## config.mk

```make
export PLATFORM = asap7
export DESIGN_NAME = wb_stream_mailbox_flat
export DESIGN_NICKNAME = d
export VERILOG_FILES = /design/src/rtl/wb_stream_mailbox_if.sv /design/src/rtl/wb_stream_mailbox.sv /design/src/flat_wrapper.sv
export SDC_FILE = /design/constraint.sdc
export NUM_CORES = 1
export LEC_CHECK = 0
export ABC_AREA = 1
export BUFFER_PORTS_ARGS = -buffer_cell BUFx3_ASAP7_75t_R
export CAP_MARGIN = 10
export CELL_PAD_IN_SITES_DETAIL_PLACEMENT = 2
export CELL_PAD_IN_SITES_GLOBAL_PLACEMENT = 2
export CORE_MARGIN = 1
export CORE_UTILIZATION = 41
export CORNER = TC
export DETAILED_ROUTE_END_ITERATION = 10
export GPL_ROUTABILITY_DRIVEN = 0
export GPL_TIMING_DRIVEN = 1
export MAX_ROUTING_LAYER = M5
export PLACE_DENSITY = 0.86
export SYNTH_ARGS = -nofsm -noshare
export SYNTH_HDL_FRONTEND = slang
export SYNTH_SLANG_ARGS = --single-unit
```

## constraint.sdc

```tcl
# times in ps, capacitances in fF
create_clock -name clk -period 435 [get_ports clk]
set_input_delay 21.75 -clock clk [delete_from_list [all_inputs] [get_ports clk]]
set_output_delay 21.75 -clock clk [all_outputs]
set_load 2 [all_outputs]
```

## src/rtl/wb_stream_mailbox_if.sv

```systemverilog
// -----------------------------------------------------------------------------
// wb_stream_mailbox_if
// Bundles the Wishbone slave bus and the two byte-stream handshakes of the
// SPI-host mailbox. Signal names keep their direction suffix as seen from the
// mailbox (slave) so the mapping to the block's port list is one-to-one.
//   Wishbone : wb_adr_i[15:0], wb_dat_i[7:0], wb_we_i, wb_cyc_i, wb_stb_i
//              -> wb_dat_o[7:0], wb_ack_o
//   RX stream: rx_data_i[7:0], rx_valid_i -> rx_ready_o   (fabric to host)
//   TX stream: tx_ready_i -> tx_data_o[7:0], tx_valid_o   (host to fabric)
// Modports: slave  = the mailbox
//           master = Wishbone host together with the fabric stream endpoints
// -----------------------------------------------------------------------------
interface wb_stream_mailbox_if;
    logic [15:0] wb_adr_i;
    logic [7:0]  wb_dat_i;
    logic [7:0]  wb_dat_o;
    logic        wb_we_i;
    logic        wb_cyc_i;
    logic        wb_stb_i;
    logic        wb_ack_o;
    logic [7:0]  rx_data_i;
    logic        rx_valid_i;
    logic        rx_ready_o;
    logic [7:0]  tx_data_o;
    logic        tx_valid_o;
    logic        tx_ready_i;

    modport slave (
        input  wb_adr_i, wb_dat_i, wb_we_i, wb_cyc_i, wb_stb_i,
        output wb_dat_o, wb_ack_o,
        input  rx_data_i, rx_valid_i,
        output rx_ready_o,
        output tx_data_o, tx_valid_o,
        input  tx_ready_i
    );

    modport master (
        output wb_adr_i, wb_dat_i, wb_we_i, wb_cyc_i, wb_stb_i,
        input  wb_dat_o, wb_ack_o,
        output rx_data_i, rx_valid_i,
        input  rx_ready_o,
        input  tx_data_o, tx_valid_o,
        output tx_ready_i
    );
endinterface

```

## src/rtl/wb_stream_mailbox.sv

```systemverilog
// -----------------------------------------------------------------------------
// wb_stream_mailbox
// Wishbone slave giving the SPI host a byte-stream mailbox into the fabric.
// RX FIFO: filled by the fabric stream, drained by Wishbone DATA reads.
// TX FIFO: filled by Wishbone DATA writes, drained by the fabric stream (FWFT).
// Register window at BASE_ADDR (offset = wb_adr_i[1:0]):
//   0 DATA      read pops RX / write pushes TX
//   1 STATUS    {2'b0, tx_overflow, rx_underflow, tx_full, tx_empty,
//                rx_full, rx_empty}; write 1 to bit4/bit5 clears the flag
//   2 RX_COUNT  RX occupancy (read only)
//   3 TX_COUNT  TX occupancy (read only)
// Ports:
//   clk  system clock
//   rst  synchronous active-high reset
//   bus  wb_stream_mailbox_if.slave (Wishbone + RX/TX streams)
// Parameters:
//   BASE_ADDR   window base, bits [1:0] must be zero
//   DEPTH_LOG2  log2 of each FIFO depth, 1..7
// -----------------------------------------------------------------------------
module wb_stream_mailbox #(
    parameter logic [15:0] BASE_ADDR  = 16'h0100,
    parameter int          DEPTH_LOG2 = 4
) (
    input  logic                 clk,
    input  logic                 rst,
    wb_stream_mailbox_if.slave   bus
);

    localparam int                    DEPTH    = 1 << DEPTH_LOG2;
    localparam logic [DEPTH_LOG2:0]   CNT_FULL = {1'b1, {DEPTH_LOG2{1'b0}}};
    localparam logic [DEPTH_LOG2:0]   CNT_ONE  = (DEPTH_LOG2 + 1)'(1'b1);
    localparam logic [DEPTH_LOG2-1:0] PTR_ONE  = DEPTH_LOG2'(1'b1);

    localparam logic [1:0] OFF_DATA   = 2'd0;
    localparam logic [1:0] OFF_STATUS = 2'd1;
    localparam logic [1:0] OFF_RXCNT  = 2'd2;
    localparam logic [1:0] OFF_TXCNT  = 2'd3;

    // Storage arrays are intentionally left without reset.
    logic [7:0] rx_mem_q [DEPTH];
    logic [7:0] tx_mem_q [DEPTH];

    logic [DEPTH_LOG2-1:0] rx_wr_ptr_q, rx_wr_ptr_d, rx_rd_ptr_q, rx_rd_ptr_d;
    logic [DEPTH_LOG2-1:0] tx_wr_ptr_q, tx_wr_ptr_d, tx_rd_ptr_q, tx_rd_ptr_d;
    logic [DEPTH_LOG2:0]   rx_cnt_q, rx_cnt_d, tx_cnt_q, tx_cnt_d;
    logic                  rx_uflow_q, rx_uflow_d, tx_oflow_q, tx_oflow_d;
    logic                  ack_q, ack_d, done_q, done_d;
    logic [7:0]            dat_q, dat_d;

    logic       sel_s, fire_s, data_rd_s, data_wr_s;
    logic       rx_empty_s, rx_full_s, tx_empty_s, tx_full_s;
    logic       rx_push_s, rx_pop_s, tx_push_s, tx_pop_s;
    logic       uflow_set_s, oflow_set_s, uflow_clr_s, oflow_clr_s;
    logic [7:0] status_s, rd_mux_s;

    // Status and stream handshakes derive from counts registered at cycle start.
    always_comb begin
        rx_empty_s = (rx_cnt_q == {(DEPTH_LOG2 + 1){1'b0}});
        rx_full_s  = (rx_cnt_q == CNT_FULL);
        tx_empty_s = (tx_cnt_q == {(DEPTH_LOG2 + 1){1'b0}});
        tx_full_s  = (tx_cnt_q == CNT_FULL);
        status_s   = {2'b00, tx_oflow_q, rx_uflow_q,
                      tx_full_s, tx_empty_s, rx_full_s, rx_empty_s};
    end

    // Transaction decode. A transaction fires once per strobe: after the ack,
    // done_q blocks re-triggering until the master releases the selection.
    always_comb begin
        sel_s       = bus.wb_cyc_i & bus.wb_stb_i &
                      (bus.wb_adr_i[15:2] == BASE_ADDR[15:2]);
        fire_s      = sel_s & ~ack_q & ~done_q;
        data_rd_s   = fire_s & ~bus.wb_we_i & (bus.wb_adr_i[1:0] == OFF_DATA);
        data_wr_s   = fire_s &  bus.wb_we_i & (bus.wb_adr_i[1:0] == OFF_DATA);
        rx_pop_s    = data_rd_s & ~rx_empty_s;
        uflow_set_s = data_rd_s &  rx_empty_s;
        tx_push_s   = data_wr_s & ~tx_full_s;
        oflow_set_s = data_wr_s &  tx_full_s;
        uflow_clr_s = fire_s & bus.wb_we_i &
                      (bus.wb_adr_i[1:0] == OFF_STATUS) & bus.wb_dat_i[4];
        oflow_clr_s = fire_s & bus.wb_we_i &
                      (bus.wb_adr_i[1:0] == OFF_STATUS) & bus.wb_dat_i[5];
        rx_push_s   = bus.rx_valid_i & ~rx_full_s;
        tx_pop_s    = bus.tx_ready_i & ~tx_empty_s;
    end

    // Read-data mux; values are those of the selection cycle (pre-side-effect).
    always_comb begin
        case (bus.wb_adr_i[1:0])
            OFF_DATA:   rd_mux_s = rx_empty_s ? 8'h00 : rx_mem_q[rx_rd_ptr_q];
            OFF_STATUS: rd_mux_s = status_s;
            OFF_RXCNT:  rd_mux_s = 8'(rx_cnt_q);
            OFF_TXCNT:  rd_mux_s = 8'(tx_cnt_q);
            default:    rd_mux_s = 8'h00;
        endcase
    end

    // Next state of the bus handshake registers.
    always_comb begin
        ack_d = fire_s;
        if (fire_s && !bus.wb_we_i) begin
            dat_d = rd_mux_s;
        end else begin
            dat_d = 8'h00;
        end
        if (sel_s) begin
            done_d = done_q | fire_s;
        end else begin
            done_d = 1'b0;
        end
    end

    // Next state of FIFO pointers, counts and sticky flags; flag set beats clear.
    always_comb begin
        rx_wr_ptr_d = rx_push_s ? (rx_wr_ptr_q + PTR_ONE) : rx_wr_ptr_q;
        rx_rd_ptr_d = rx_pop_s  ? (rx_rd_ptr_q + PTR_ONE) : rx_rd_ptr_q;
        tx_wr_ptr_d = tx_push_s ? (tx_wr_ptr_q + PTR_ONE) : tx_wr_ptr_q;
        tx_rd_ptr_d = tx_pop_s  ? (tx_rd_ptr_q + PTR_ONE) : tx_rd_ptr_q;

        if (rx_push_s && !rx_pop_s) begin
            rx_cnt_d = rx_cnt_q + CNT_ONE;
        end else if (!rx_push_s && rx_pop_s) begin
            rx_cnt_d = rx_cnt_q - CNT_ONE;
        end else begin
            rx_cnt_d = rx_cnt_q;
        end

        if (tx_push_s && !tx_pop_s) begin
            tx_cnt_d = tx_cnt_q + CNT_ONE;
        end else if (!tx_push_s && tx_pop_s) begin
            tx_cnt_d = tx_cnt_q - CNT_ONE;
        end else begin
            tx_cnt_d = tx_cnt_q;
        end

        rx_uflow_d = uflow_set_s | (rx_uflow_q & ~uflow_clr_s);
        tx_oflow_d = oflow_set_s | (tx_oflow_q & ~oflow_clr_s);
    end

    // Control/state registers with synchronous reset.
    always_ff @(posedge clk) begin
        if (rst) begin
            ack_q       <= 1'b0;
            done_q      <= 1'b0;
            dat_q       <= 8'h00;
            rx_wr_ptr_q <= '0;
            rx_rd_ptr_q <= '0;
            tx_wr_ptr_q <= '0;
            tx_rd_ptr_q <= '0;
            rx_cnt_q    <= '0;
            tx_cnt_q    <= '0;
            rx_uflow_q  <= 1'b0;
            tx_oflow_q  <= 1'b0;
        end else begin
            ack_q       <= ack_d;
            done_q      <= done_d;
            dat_q       <= dat_d;
            rx_wr_ptr_q <= rx_wr_ptr_d;
            rx_rd_ptr_q <= rx_rd_ptr_d;
            tx_wr_ptr_q <= tx_wr_ptr_d;
            tx_rd_ptr_q <= tx_rd_ptr_d;
            rx_cnt_q    <= rx_cnt_d;
            tx_cnt_q    <= tx_cnt_d;
            rx_uflow_q  <= rx_uflow_d;
            tx_oflow_q  <= tx_oflow_d;
        end
    end

    // FIFO storage writes; harmless during reset since pointers restart at 0.
    always_ff @(posedge clk) begin
        if (rx_push_s) begin
            rx_mem_q[rx_wr_ptr_q] <= bus.rx_data_i;
        end
        if (tx_push_s) begin
            tx_mem_q[tx_wr_ptr_q] <= bus.wb_dat_i;
        end
    end

    assign bus.wb_ack_o   = ack_q;
    assign bus.wb_dat_o   = dat_q;
    assign bus.rx_ready_o = ~rx_full_s;
    assign bus.tx_valid_o = ~tx_empty_s;
    assign bus.tx_data_o  = tx_empty_s ? 8'h00 : tx_mem_q[tx_rd_ptr_q];

endmodule

```

## src/flat_wrapper.sv

```systemverilog
// flat-port wrapper written by rule: the top's interface ports become plain ports
module wb_stream_mailbox_flat 
#(
    parameter logic [15:0] BASE_ADDR  = 16'h0100,
    parameter int          DEPTH_LOG2 = 4
)
  (clk, rst, bus_wb_adr_i, bus_wb_dat_i, bus_wb_we_i, bus_wb_cyc_i, bus_wb_stb_i, bus_wb_dat_o, bus_wb_ack_o, bus_rx_data_i, bus_rx_valid_i, bus_rx_ready_o, bus_tx_data_o, bus_tx_valid_o, bus_tx_ready_i);
  wb_stream_mailbox_if bus_i ();
  input  logic clk;
  input  logic rst;
  input wire logic [$bits(bus_i.wb_adr_i)-1:0] bus_wb_adr_i;
  input wire logic [$bits(bus_i.wb_dat_i)-1:0] bus_wb_dat_i;
  input wire logic [$bits(bus_i.wb_we_i)-1:0] bus_wb_we_i;
  input wire logic [$bits(bus_i.wb_cyc_i)-1:0] bus_wb_cyc_i;
  input wire logic [$bits(bus_i.wb_stb_i)-1:0] bus_wb_stb_i;
  output wire logic [$bits(bus_i.wb_dat_o)-1:0] bus_wb_dat_o;
  output wire logic [$bits(bus_i.wb_ack_o)-1:0] bus_wb_ack_o;
  input wire logic [$bits(bus_i.rx_data_i)-1:0] bus_rx_data_i;
  input wire logic [$bits(bus_i.rx_valid_i)-1:0] bus_rx_valid_i;
  output wire logic [$bits(bus_i.rx_ready_o)-1:0] bus_rx_ready_o;
  output wire logic [$bits(bus_i.tx_data_o)-1:0] bus_tx_data_o;
  output wire logic [$bits(bus_i.tx_valid_o)-1:0] bus_tx_valid_o;
  input wire logic [$bits(bus_i.tx_ready_i)-1:0] bus_tx_ready_i;
  assign bus_i.wb_adr_i = bus_wb_adr_i;
  assign bus_i.wb_dat_i = bus_wb_dat_i;
  assign bus_i.wb_we_i = bus_wb_we_i;
  assign bus_i.wb_cyc_i = bus_wb_cyc_i;
  assign bus_i.wb_stb_i = bus_wb_stb_i;
  assign bus_wb_dat_o = bus_i.wb_dat_o;
  assign bus_wb_ack_o = bus_i.wb_ack_o;
  assign bus_i.rx_data_i = bus_rx_data_i;
  assign bus_i.rx_valid_i = bus_rx_valid_i;
  assign bus_rx_ready_o = bus_i.rx_ready_o;
  assign bus_tx_data_o = bus_i.tx_data_o;
  assign bus_tx_valid_o = bus_i.tx_valid_o;
  assign bus_i.tx_ready_i = bus_tx_ready_i;
  wb_stream_mailbox #(.BASE_ADDR(BASE_ADDR), .DEPTH_LOG2(DEPTH_LOG2)) u_core (.clk(clk), .rst(rst), .bus(bus_i));
endmodule
```

After elaboration in Yosys (flattened, before gate mapping)
Memories as Yosys holds them, arrays and structs flattened. A register that Yosys moved wholly into a read port is not among the register bits. Cells that the tools add are included.

Register bits: 38. Bits in writable memories: 256. Input port bits: 39. Output and inout port bits: 19. Memories kept: 2.

Memory list: u_core.rx_mem_q (depth 16, bits a word 8, rd ports 1, clocked after Yosys merged registers in 1, write ports 1, RTL line wb_stream_mailbox.sv:40) `logic [7:0] rx_mem_q [DEPTH];`; u_core.tx_mem_q (depth 16, bits a word 8, rd ports 1, clocked after Yosys merged registers in 1, write ports 1, RTL line wb_stream_mailbox.sv:41) `logic [7:0] tx_mem_q [DEPTH];`.

Add/subtract/negate cells: 8. Eq/ne operators: 6. Mux-type cells: 15. Bitwise operators: 33. Reductions and logical operators: 17.

Operators by type and width (count): one-hot mux 8 bit (4 select lines) (1); two-way mux 5 bit (4); AND 1 bit (19); adder 4 x 1 -> 4 bit (second input constant) (4); two-way mux 4 bit (4); two-way mux 8 bit (2); equality test 14 x 7 -> 1 bit (second input constant) (1); inverter 1 bit (11); adder 5 x 1 -> 5 bit (second input constant) (2); equality test 5 bit (second input constant) (2); zero test 5 bit (2); subtractor 5 x 1 -> 5 bit (second input constant) (2); logical AND 1 bit (5); zero test 1 bit (5); equality test 2 bit (second input constant) (2); two-way mux 1 bit (4); nonzero test 2 bit (2); OR reduction 2 bit (2); OR 1 bit (3); equality test 2 x 1 -> 1 bit (second input constant) (1); zero test 2 bit (1).

Longest topological paths before layout
Gate-level depths: netlist (run 1).

Depth after elaboration: 11. Gate-level depth with buffers: 15.

Worst setup path after synthesis (run 1)
Ideal clock, no wire load.

Path kind: register to register. Start: register u_core.tx_cnt_q[2]. End: register u_core.tx_cnt_q[3]. Data arrival time: 367.6 ps. Path slack: 46.2 ps. Cell stages (with the launch flop): 12. Clock period less this slack: 388.8 ps. Cell sequence: DFFHQNx1 AND5x1 BUFx3 INVx4 AND2x2 INVx2 NAND2x2 FAx1 FAx1 AND2x2 OA21x2 NOR3x1.

Cells in the longest elaborated chain, start to end: 6. Elaborated cells between the ends (all ways): 15. Those cells by class: 2 x add/sub; 1 x eq/ne; 2 x mux; 4 x bitwise; 6 x reduce/logical.

RTL lines: from (decl) (RTL line wb_stream_mailbox.sv:45) `logic [DEPTH_LOG2:0] rx_cnt_q, rx_cnt_d, tx_cnt_q, tx_cnt_d;`; from (signal assigned) (RTL line wb_stream_mailbox.sv:162) `tx_cnt_q <= tx_cnt_d;`; zero test 5 bit (*) (RTL line wb_stream_mailbox.sv:60) `tx_empty_s = (tx_cnt_q == {(DEPTH_LOG2 + 1){1'b0}});`; inverter 1 bit (*); via bus_tx_valid_o (RTL line flat_wrapper.sv:22) `output wire logic [$bits(bus_i.tx_valid_o)-1:0] bus_tx_valid_o;`; AND 1 bit (*) (RTL line wb_stream_mailbox.sv:83) `tx_pop_s = bus.tx_ready_i & ~tx_empty_s;`; zero test 1 bit (RTL line wb_stream_mailbox.sv:127) `if (tx_push_s && !tx_pop_s) begin`; logical AND 1 bit (RTL line wb_stream_mailbox.sv:127); two-way mux 5 bit or nonzero test 2 bit (tied branches).

The timed path passes the listed nets; every way through them passes the cells marked *. The select of a mux whose other input is x is not followed. A chain may end at the register's enable or synchronous reset.

==> summary.txt, run 1 <==
Layout
  – Area growth from synthesis to layout: 6.130%
  – # diodes: 0
  – Total Nets Final: 1768
  – Most frequent cells in the layout: AO21x1 (472), DFFHQNx1 (300), NAND2x1 (271), OA21x2 (146), OR3x1 (117)
  – Commonest non-fill, non-tap cell in the layout: AO21x1
  – Share of cells above drive strength 1: 0.2078
  – Final Util: 0.4406

Floorplan
  – Die area: 608.0 um^2
  – Number of core rows: just over 80
  – Die Span X: between 20 and 25 um
  – Die H: 24.66 um
  – IO Pins: 58
  – Core box area: 507.0 um^2
  – Starting density of the core: 0.4151

Detailed routing
  – Post-DR wirelength/cell: ~2.8 um
  – DRT Wirelength: 5.271 mm
  – Final ANT Viol Nets: 0
  – DR DRC count: 0
  – Initial drt markers: 329
  – Via density: 7.953
  – Via count: 15135
  – Pre-antenna DRT Iters: 4

Clock network
  – Clock H-tree levels: 1
  – CTS tree: built
  – Clock Path Buffers: 3
  – Setup bufs post-CTS: 0
  – Worst-Skew Late Latency: 92 ps
  – CTS root buf: BUFx8
  – Clock transition at path regs: 16 ps
  – Total clock sinks: 302
  – Total CTS buffers: 19

Power and ir drop
  – Max VDD drop: 3.236 mV
  – PwrDens: 9037 nW/um^2
  – Leak: roughly 220 nW

Timing
  – Fin Clk Skew: 10.88 ps
  – Fin Hold WS: 7.737 ps
  – Final Setup Violations: 0
  – Max-slew violations: 0
  – Setup TNS: 0 ps
  – RSZ-0062 raised after global routing: no
  – Period Utilization, post-route: 0.9317
  – Fmax: 2467 MHz
  – Slew HR: 0.4613
  – Post-layout minimum cycle time: 405.3 ps
  – Slew @ Worst Pin: 172.4 ps
  – Hold Violations, Final: 0

Logic synthesis
  – Seq cells post-synth: 302
  – Syn Area/Cell: between 0.1 and 0.15 um^2
  – Net Count, Synth: between 1500 and 2000
  – Top_reg_cell synth: DFFHQNx1
  – Synth cell types: 34
  – Cells after synthesis: 1706
  – Post-synthesis sequential area ratio: 0.4184
  – FFs w/ async S/R, synth: 0
  – Mapped Area: 210.5 um^2
  – YS warnings: 1

Worst setup path
  – Worst path top cell family by delay: compound AO/OA/AOI/OAI gates
  – Critical Path AT: roughly 380 ps
  – Reg2Reg Setup Slack: between 50 and 60 ps
  – Total buffers and inverters traversed by the critical path: 3
  – Worst R2R End: u_core.tx_cnt_q[3]
  – Worst path slowest cell: DFFHQNx2
  – Reg-to-Reg Start: u_core.tx_cnt_q[2]
  – Setup CP Type: register to output port
  – Worst EP required: 413 ps
  – Worst-path fanout max: 67
  – Worst Reg-to-Reg Cells: 10
  – CP peak stage delay: 62 ps
  – CP most frequent cell: AO21x1
  – Worst setup SP type: register
  – Critical path endpoint category: output port
  – Critical Path, Cell by Cell: INVx2, BUFx6f, OA21x2, AO32x1, AO21x1, AO21x1, AOI21x1, BUFx3

Placement
  – Hpwl dp: 3.142 mm
  – Buffers on Ports: 57

Global routing
  – First-pass GRT wire length: 8.168 mm
  – Number of global-route vias before repair: 14650
  – Pin count of the biggest net entering global routing: 68
  – Total track usage: 0.1346
  – Global route total overflow: 0

Status
  – Status: finished clean

Flow run
  – Max-cap viol count: 0

Worst hold path
  – Hold Crit Depth: 5
  – Hold wc startpoint: bus_tx_ready_i
  – Hold Path Class: input pin to register
cells in the mapped netlist (11+ instances only):
master,count,area share
BUFx3,11,0.0046
INVx1,97,0.020
AO21x1,472,0.20
AND3x1,23,0.0096
NOR2x1,59,0.025
AND2x2,17,0.0071
OR3x1,117,0.049
NAND2x1,271,0.11
DFFHQNx1,302,0.42
AOI21x1,20,0.011
BUFx2,109,0.038
OA21x2,146,0.071
worst max-delay path by stage:
| stage | startpoint | to | slack [ps] | cells past startpoint |
|---|---|---|---|---|
| after floorplan | u_core.tx_cnt_q[2] | u_core.tx_cnt_q[3] | 46 | 11 |
| after global placement | u_core.rx_cnt_q[3] | u_core.rx_cnt_q[3] | 63 | 11 |
| after detailed placement | u_core.tx_cnt_q[2] | u_core.tx_cnt_q[2] | 50 | 9 |
| after CTS | register | bus_tx_data_o[1] | 35 | 8 |
| after global routing | register | bus_tx_data_o[1] | 20 | 8 |
| final | register | bus_tx_data_o[3] | 30 | 8 |
area by class of cell:
| cell class | instances | area [um^2] |
|---|---|---|
| clock buffers | 28 | 6.838 |
| inverters | 105 | 4.797 |
| repair buffers | 125 | 10.51 |
| multi-input cells | 1173 | 107.9 |
| fillers | 3137 | 283.7 |
| well taps | 166 | 4.841 |
| flip-flops and latches | 302 | 88.09 |
| clock inverters | 4 | 0.4082 |
state kept, by name, summed over array words and instances, names as in the netlist, 4 cells and up, named ones only:
| name | flops |
|---|---|
| u_core.bus.wb_dat_o | 8 |
| u_core.tx_wr_ptr_q | 4 |
| u_core.tx_rd_ptr_q | 4 |
| u_core.rx_rd_ptr_q | 4 |
| u_core.rx_mem_q | 128 |
| u_core.tx_cnt_q | 5 |
| u_core.rx_cnt_q | 5 |
| u_core.rx_wr_ptr_q | 4 |
| u_core.tx_mem_q | 128 |
logic make-up (layout without fill, tap and decap cells):
kind of cell / after synthesis / count (layout) / share of synthesized area
flops: 302 / 302 / 0.4184
fa+ha+maj: 4 / 4 / 0.003533
compound gates: 655 / 655 / 0.2880
xor+xnor: 3 / 3 / 0.002286
buf+inv: 231 / 262 / 0.06899
simple gates: 511 / 511 / 0.2188
worst reg2reg max path: stages (launching register included):
cell and delay, ps:
DFFHQNx1 78, AND5x1 60, INVx4 12, AND2x2 23, INVx2 13, NAND2x2 17
FAx1 48, FAx1 44, AND2x2 36, OA21x2 26, NOR3x1 11
layer usage:
layer / part of all wire / wire length (um) / vias to the layer above / track usage
M2: 0.42 / 2222 / 8723 / 0.2541
M1: - / - / 5756 / -
M6: 0 / 0 / 0 / -
M7: 0 / 0 / - / -
M4: 0.069 / 365 / 56 / 0.01524
M5: 0.013 / 70 / 0 / 0.01200
M3: 0.50 / 2613 / 600 / 0.2173
per-stage QoR:
step	area, um^2	instances	total power [mW]	setup WS, ps
floorplan	210.5	1706	1.325	46.15
global placement	213.2	1830	1.405	63.43
detailed placement	213.2	1830	1.413	50.04
CTS	223.4	1903	2.030	35.48
global route	223.4	1903	2.073	19.70
finish	223.4	1903	2.019	29.70
power breakdown:
group	switching [mW]	internal [mW]
Combinational	0.229	0.219
Sequential	0.0391	0.904
Clock	0.300	0.328
timing repair:
action,in CTS,in global routing
hold buffers,41,0
endpoints found under the hold margin,152,0
gates resized for setup,0,0
Note: power is estimated with default switching activity, not from simulation.
==> run 2: changes to the inputs <==
--- a/config.mk
+++ b/config.mk
@@ -5,7 +5,6 @@
 export SDC_FILE = /design/constraint.sdc
 export NUM_CORES = 1
 export LEC_CHECK = 0
-export ABC_AREA = 1
 export BUFFER_PORTS_ARGS = -buffer_cell BUFx3_ASAP7_75t_R
 export CAP_MARGIN = 10
 export CELL_PAD_IN_SITES_DETAIL_PLACEMENT = 2
==> run 2 against run 1 <==
Critical path depth rose by 3. Routed wire length fell by 8.8%. Area after synthesis is 0.63% higher. Die area up 0.58%. Sequential power increased by 7%. Cell count up 0.95%. Largest power group unchanged.
==> summary.txt, run 2 <==
Clock network
  – Total clock sinks: about 300
  – Clock Path Buffers: 3
  – Worst-Skew Late Latency: between 80 and 90 ps
  – Total CTS buffers: 18
  – CTS root buf: BUFx8
  – Clock transition at path regs: 17 ps
  – CTS tree: built
  – Clock H-tree levels: 1
  – Setup bufs post-CTS: 0

Global routing
  – Pin count of the biggest net entering global routing: 42
  – Total track usage: 0.1214
  – Global route total overflow: 0
  – First-pass GRT wire length: around 7.5 mm
  – Number of global-route vias before repair: about 14000

Detailed routing
  – Via count: ~15000
  – Post-DR wirelength/cell: around 2.5 um
  – DRT Wirelength: between 4 and 5 mm
  – Final ANT Viol Nets: 0
  – DR DRC count: 0
  – Via density: 7.630
  – Initial drt markers: 363
  – Pre-antenna DRT Iters: 4

Layout
  – Area growth from synthesis to layout: 7.117%
  – Commonest non-fill, non-tap cell in the layout: DFFHQNx1
  – Share of cells above drive strength 1: 0.3197
  – Total Nets Final: 1786
  – Final Util: 0.4464
  – # diodes: 0
  – Most frequent cells in the layout: DFFHQNx1 (300), NAND2x1 (282), OA21x2 (187), INVx1 (174), AO21x1 (153)

Floorplan
  – Die area: 611.5 um^2
  – IO Pins: 58
  – Starting density of the core: 0.4168
  – Number of core rows: 83
  – Core box area: around 510 um^2
  – Die Span X: 24.73 um
  – Die H: 24.73 um

Worst setup path
  – Worst setup SP type: register
  – Crit path depth: 11
  – Worst-path fanout max: 4
  – Setup CP Type: register to register
  – Critical path endpoint category: register
  – Worst path top cell family by delay: simple AND/OR/NAND/NOR gates
  – Critical Path, Cell by Cell: AND4x1, AO21x1, OR4x1, AO21x1, FAx1, FAx1, OAI21x1, OR5x1, OA21x2, XNOR2x2, AND2x2
  – Critical Path AT: 491 ps
  – Total buffers and inverters traversed by the critical path: 0
  – CP peak stage delay: 66 ps
  – Worst Reg-to-Reg Cells: 11
  – Worst path slowest cell: DFFHQNx1
  – Worst EP required: 505 ps

Timing
  – Hold Violations, Final: 0
  – Worst setup margin: 13.94 ps
  – Fin Hold WS: 3.551 ps
  – Final Setup Violations: 0
  – RSZ-0062 raised after global routing: no
  – Fmax: 2375 MHz
  – Period Utilization, post-route: 0.9679
  – Post-layout minimum cycle time: 421.1 ps
  – Slew HR: 0.4950
  – Slew @ Worst Pin: 161.6 ps
  – Max-slew violations: 0
  – Fin Clk Skew: ~8.9 ps
  – Setup TNS: 0 ps

Placement
  – Hpwl dp: around 3.3 mm
  – Buffers on Ports: 57
  – Setup WS pre-CTS: 13.33 ps

Logic synthesis
  – Synth top area share: 0.4157
  – Mapped Area: 211.8 um^2
  – Synth top area cells: DFFHQNx1 (42%), NAND2x1 (12%), OA21x2 (9.0%), OA211x2 (7.3%), AO21x1 (6.3%)
  – Syn Area/Cell: 0.1245 um^2
  – Commonest cells in the netlist: DFFHQNx1 (302), NAND2x1 (282), OA21x2 (187), INVx1 (175), AO21x1 (153)
  – Top_reg_cell synth: DFFHQNx1
  – Synth cell types: 33
  – Seq cells post-synth: 302
  – YS warnings: 1
  – Net Count, Synth: 1744
  – Cells after synthesis: 1702
  – Post-synth top area cell: DFFHQNx1
  – Post-synthesis sequential area ratio: 0.4157
  – Top-count cell post-synth: DFFHQNx1
  – FFs w/ async S/R, synth: 0

Status
  – Status: finished clean

Power and ir drop
  – PwrDens: ~10000 nW/um^2
  – Max VDD drop: about 4.1 mV
  – Leak: 219.9 nW
  – Tot Pwr: 2.276 mW

Flow run
  – Max-cap viol count: 0

Worst hold path
  – Hold Crit Depth: 4
  – Hold Path Class: input pin to register
==> run 2: metal layers <==
metal	wire [um]	global-route usage	vias up
M7	0	-	-
M6	0	-	0
M5	62	0.01125	0
M4	298	0.01362	57
M3	2283	0.1875	496
M2	2161	0.2394	8361
M1	-	-	5743
==> run 2: cell type report <==
| type | count | area, um^2 |
|---|---|---|
| clock buffers | 26 | 7.377 |
| repair buffers | 152 | 12.66 |
| flip-flops and latches | 302 | 88.12 |
| fillers | 3190 | 281.4 |
| multi-input cells | 1095 | 105.9 |
| inverters | 175 | 7.669 |
| well taps | 166 | 4.841 |
| clock inverters | 5 | 0.3645 |
==> run 2: logic make-up (layout without fill, tap and decap cells) <==
logic type,count (synthesis),in the layout,synth area share
flip-flops,302,302,0.4157
adder cells (fa/ha/maj),4,4,0.003510
XOR/XNOR,14,14,0.01060
buffers and inverters,305,358,0.08446
AO/OA/AOI/OAI,490,490,0.2371
AND/OR/NAND/NOR,587,587,0.2486
==> run 2: what timing repair did <==
action	CTS	global route
endpoints found under the setup margin	4	6
hold endpoints to repair	268	0
hold buffers	55	0
gates cloned	0	0
gates resized for setup	1	3
==> run 2: where the power goes <==
part / total, mW / leakage, nW / internal [mW] / switching (mW)
Clock: 0.658 / 11.9 / 0.363 / 0.295
Combinational: 0.608 / 142 / 0.338 / 0.270
Sequential: 1.01 / 65.9 / 0.949 / 0.0611
Total: 2.28 / 220 / 1.65 / 0.626
==> run 2: path summary, 6_finish.rpt <==
check / startpoint / endpoint / slack (ps)
max: u_core.tx_cnt_q[1] / u_core.tx_cnt_q[3] / 14
min: bus_wb_dat_i[5] / u_core.tx_mem_q[10][5] / 4
max reg2reg: u_core.tx_cnt_q[1] / u_core.tx_cnt_q[3] / 14
min reg2reg: u_core.rx_mem_q[9][7] / u_core.rx_mem_q[9][7] / 66
==> run 2: metrics by stage <==
stage	std cells	cell area (um^2)
global route	1921	226.9
floorplan	1702	211.8
CTS	1921	226.9
global placement	1835	215.1
detailed placement	1835	215.1
finish	1921	226.9
==> run 2: worst register-to-register path, stage by stage (launching register included) <==
cell	delay (ps)
DFFHQNx1	66
AND4x1	42
AO21x1	28
OR4x1	23
AO21x1	25
FAx1	38
FAx1	48
OAI21x1	19
OR5x1	49
OA21x2	20
XNOR2x2	28
AND2x2	19
==> run 3: changes to the inputs <==
==> constraint.sdc (replaced) <==
# times in ps, capacitances in fF
create_clock -name clk -period 470 [get_ports clk]
set_input_delay 23.5 -clock clk [delete_from_list [all_inputs] [get_ports clk]]
set_output_delay 23.5 -clock clk [all_outputs]
set_load 2 [all_outputs]
==> run 3 against run 2 <==
Sequential power is 7% lower. Via count hardly changed. Cell count is 0.88% lower. Largest cell class unchanged. Non-clock buffer count is 18 lower. Clock power is 7.9% lower. Core utilization is 0.24 points lower. Combinational power is 8.9% lower. Count of clock-buffer cells in the layout is 1 lower. Register-to-register slack better by 27 ps. Sequential cell count stayed put. Routed wire length is 1.2% higher. Die area stayed put. Critical endpoint is now bus_tx_data_o[6].
==> summary.txt, run 3 (synthesis gave the netlist of run 2 again) <==
Worst setup path
  – Setup CP Type: register to output port
  – CP most frequent cell: OA211x2
  – Reg2Reg Setup Slack: just over 40 ps
  – Worst Setup EP: bus_tx_data_o[6]
  – Crit path depth: 6
  – Reg-to-Reg Start: u_core.tx_cnt_q[4]
  – Critical path endpoint category: output port
  – Worst path slowest cell: DFFHQNx3
  – Worst setup SP type: register
  – Total buffers and inverters traversed by the critical path: 2
  – CP peak stage delay: 96 ps
  – Worst EP required: 447 ps
  – Worst-path fanout max: 48
  – Worst R2R End: u_core.tx_cnt_q[3]
  – Worst Reg-to-Reg Cells: 10
  – Critical Path AT: 410 ps
  – Critical Path, Cell by Cell: BUFx6f, OA211x2, OR3x1, OA211x2, OA21x2, BUFx3
  – Worst path top cell family by delay: compound AO/OA/AOI/OAI gates

Layout
  – Area growth from synthesis to layout: 6.532%
  – Share of cells above drive strength 1: 0.3130
  – Most frequent cells in the layout: DFFHQNx1 (300), NAND2x1 (282), OA21x2 (187), INVx1 (174), AO21x1 (153)
  – Total Nets Final: between 1500 and 2000
  – # diodes: 0
  – Fillers: 3134
  – Commonest non-fill, non-tap cell in the layout: DFFHQNx1
  – Final Util: 0.4440

Worst hold path
  – Hold Path Class: input pin to register
  – Hold wc startpoint: bus_wb_dat_i[2]

Detailed routing
  – Via count: about 15000
  – DR DRC count: 0
  – Final ANT Viol Nets: 0
  – Via density: 7.702
  – DRT Wirelength: 4.864 mm
  – Post-DR wirelength/cell: 2.555 um
  – Pre-antenna DRT Iters: 4
  – Initial drt markers: 357

Placement
  – Buffers on Ports: 57
  – Hpwl dp: 3.166 mm

Clock network
  – Clock H-tree levels: 1
  – CTS tree: built
  – Total clock sinks: 302
  – CTS root buf: BUFx8
  – Clock Path Buffers: 3
  – Clock transition at path regs: 17 ps
  – Worst-Skew Late Latency: 91 ps
  – Setup bufs post-CTS: 0
  – Total CTS buffers: 18

Floorplan
  – Number of core rows: 83
  – IO Pins: 58
  – Die H: about 25 um
  – Die area: just over 600 um^2
  – Die Span X: 24.73 um
  – Starting density of the core: 0.4168
  – Core box area: 508.3 um^2

Global routing
  – Total track usage: 0.1226
  – First-pass GRT wire length: 7.539 mm
  – Number of global-route vias before repair: between 10000 and 15000
  – Pin count of the biggest net entering global routing: 54
  – Global route total overflow: 0

Power and ir drop
  – Leak: 217.3 nW
  – Max VDD drop: 4.171 mV
  – PwrDens: just over 9000 nW/um^2

Flow run
  – Max-cap viol count: 0

Timing
  – Hold Violations, Final: 0
  – Fmax: around 2300 MHz
  – Final Setup Violations: 0
  – Fin Clk Skew: 10.82 ps
  – Slew HR: 0.4712
  – Max-slew violations: 0
  – Period Utilization, post-route: 0.9223
  – Fin Hold WS: 4.045 ps
  – RSZ-0062 raised after global routing: no
  – Setup TNS: 0 ps
  – Post-layout minimum cycle time: 433.5 ps
  – Slew @ Worst Pin: 169.2 ps

Status
  – Status: finished clean
==> run 3: cell count changes in the layout (fill, tap and decap cells not counted), sizes merged <==
cell / change
INV: +1
BUF: -19
CKINVDC: +1
==> run 3: what timing repair did <==
action | 4_1_cts | 5_1_grt
hold buffers | 53 | 2
endpoints found under the hold margin | 268 | 3
resized for setup | 0 | 1
endpoints found under the setup margin | 0 | 7
==> run 3: worst min path at each step <==
stage                                         to  slack, ps  cells after the start
after floorplan            u_core.rx_mem_q[1][7]         32                      1
after global placement       u_core.bus.wb_ack_o         49                      2
after detailed placement     u_core.bus.wb_ack_o         49                      2
after CTS                    u_core.bus.wb_ack_o        0.5                      5
after global routing      u_core.bus.wb_dat_o[3]        0.7                      4
final                     u_core.tx_mem_q[13][2]          4                      4
==> run 3: metrics by stage <==
step / std cells / power, mW / setup WS (ps) / area [um^2]
final: 1904 / 2.098 / 36.54 / 225.7
after global routing: 1904 / 2.151 / 21.07 / 225.7
after CTS: 1902 / 2.105 / 3.882 / 225.5
after detailed placement: 1817 / 1.510 / 31.10 / 213.8
after global placement: 1817 / 1.500 / 41.37 / 213.8
after floorplan: 1702 / 1.400 / 51.57 / 211.8
==> run 3: final cells by class <==
type	count	area, um^2	share of cell area
Inverter	175	7.669	0.03399
Timing Repair Buffer	134	11.33	0.05020
Multi-Input combinational cell	1095	105.9	0.4691
Sequential cell	302	88.12	0.3905
Clock inverter	7	0.8456	0.003747
Tap cell	166	4.841	0.02145
Clock buffer	25	6.984	0.03095
==> run 3: power breakdown <==
| part | switching, mW | internal [mW] | leakage [nW] |
|---|---|---|---|
| Sequential | 0.0599 | 0.878 | 65.9 |
| Clock | 0.283 | 0.323 | 11.7 |
| Combinational | 0.246 | 0.308 | 140 |
==> run 3: per-layer routing <==
| layer | wire length, um | track usage | share of wire | vias to the layer above |
|---|---|---|---|---|
| M7 | 0 | - | 0 | - |
| M6 | 0 | - | 0 | 0 |
| M5 | 64 | 0.01210 | 0.013 | 0 |
| M4 | 311 | 0.01293 | 0.064 | 58 |
| M3 | 2302 | 0.1916 | 0.47 | 534 |
| M2 | 2185 | 0.2393 | 0.45 | 8365 |
| M1 | - | - | - | 5708 |
==> run 3: tightest hold or removal path: stages <==
cell    delay [ps]
BUFx2           15
BUFx2           17
BUFx3           21
OA21x2          25
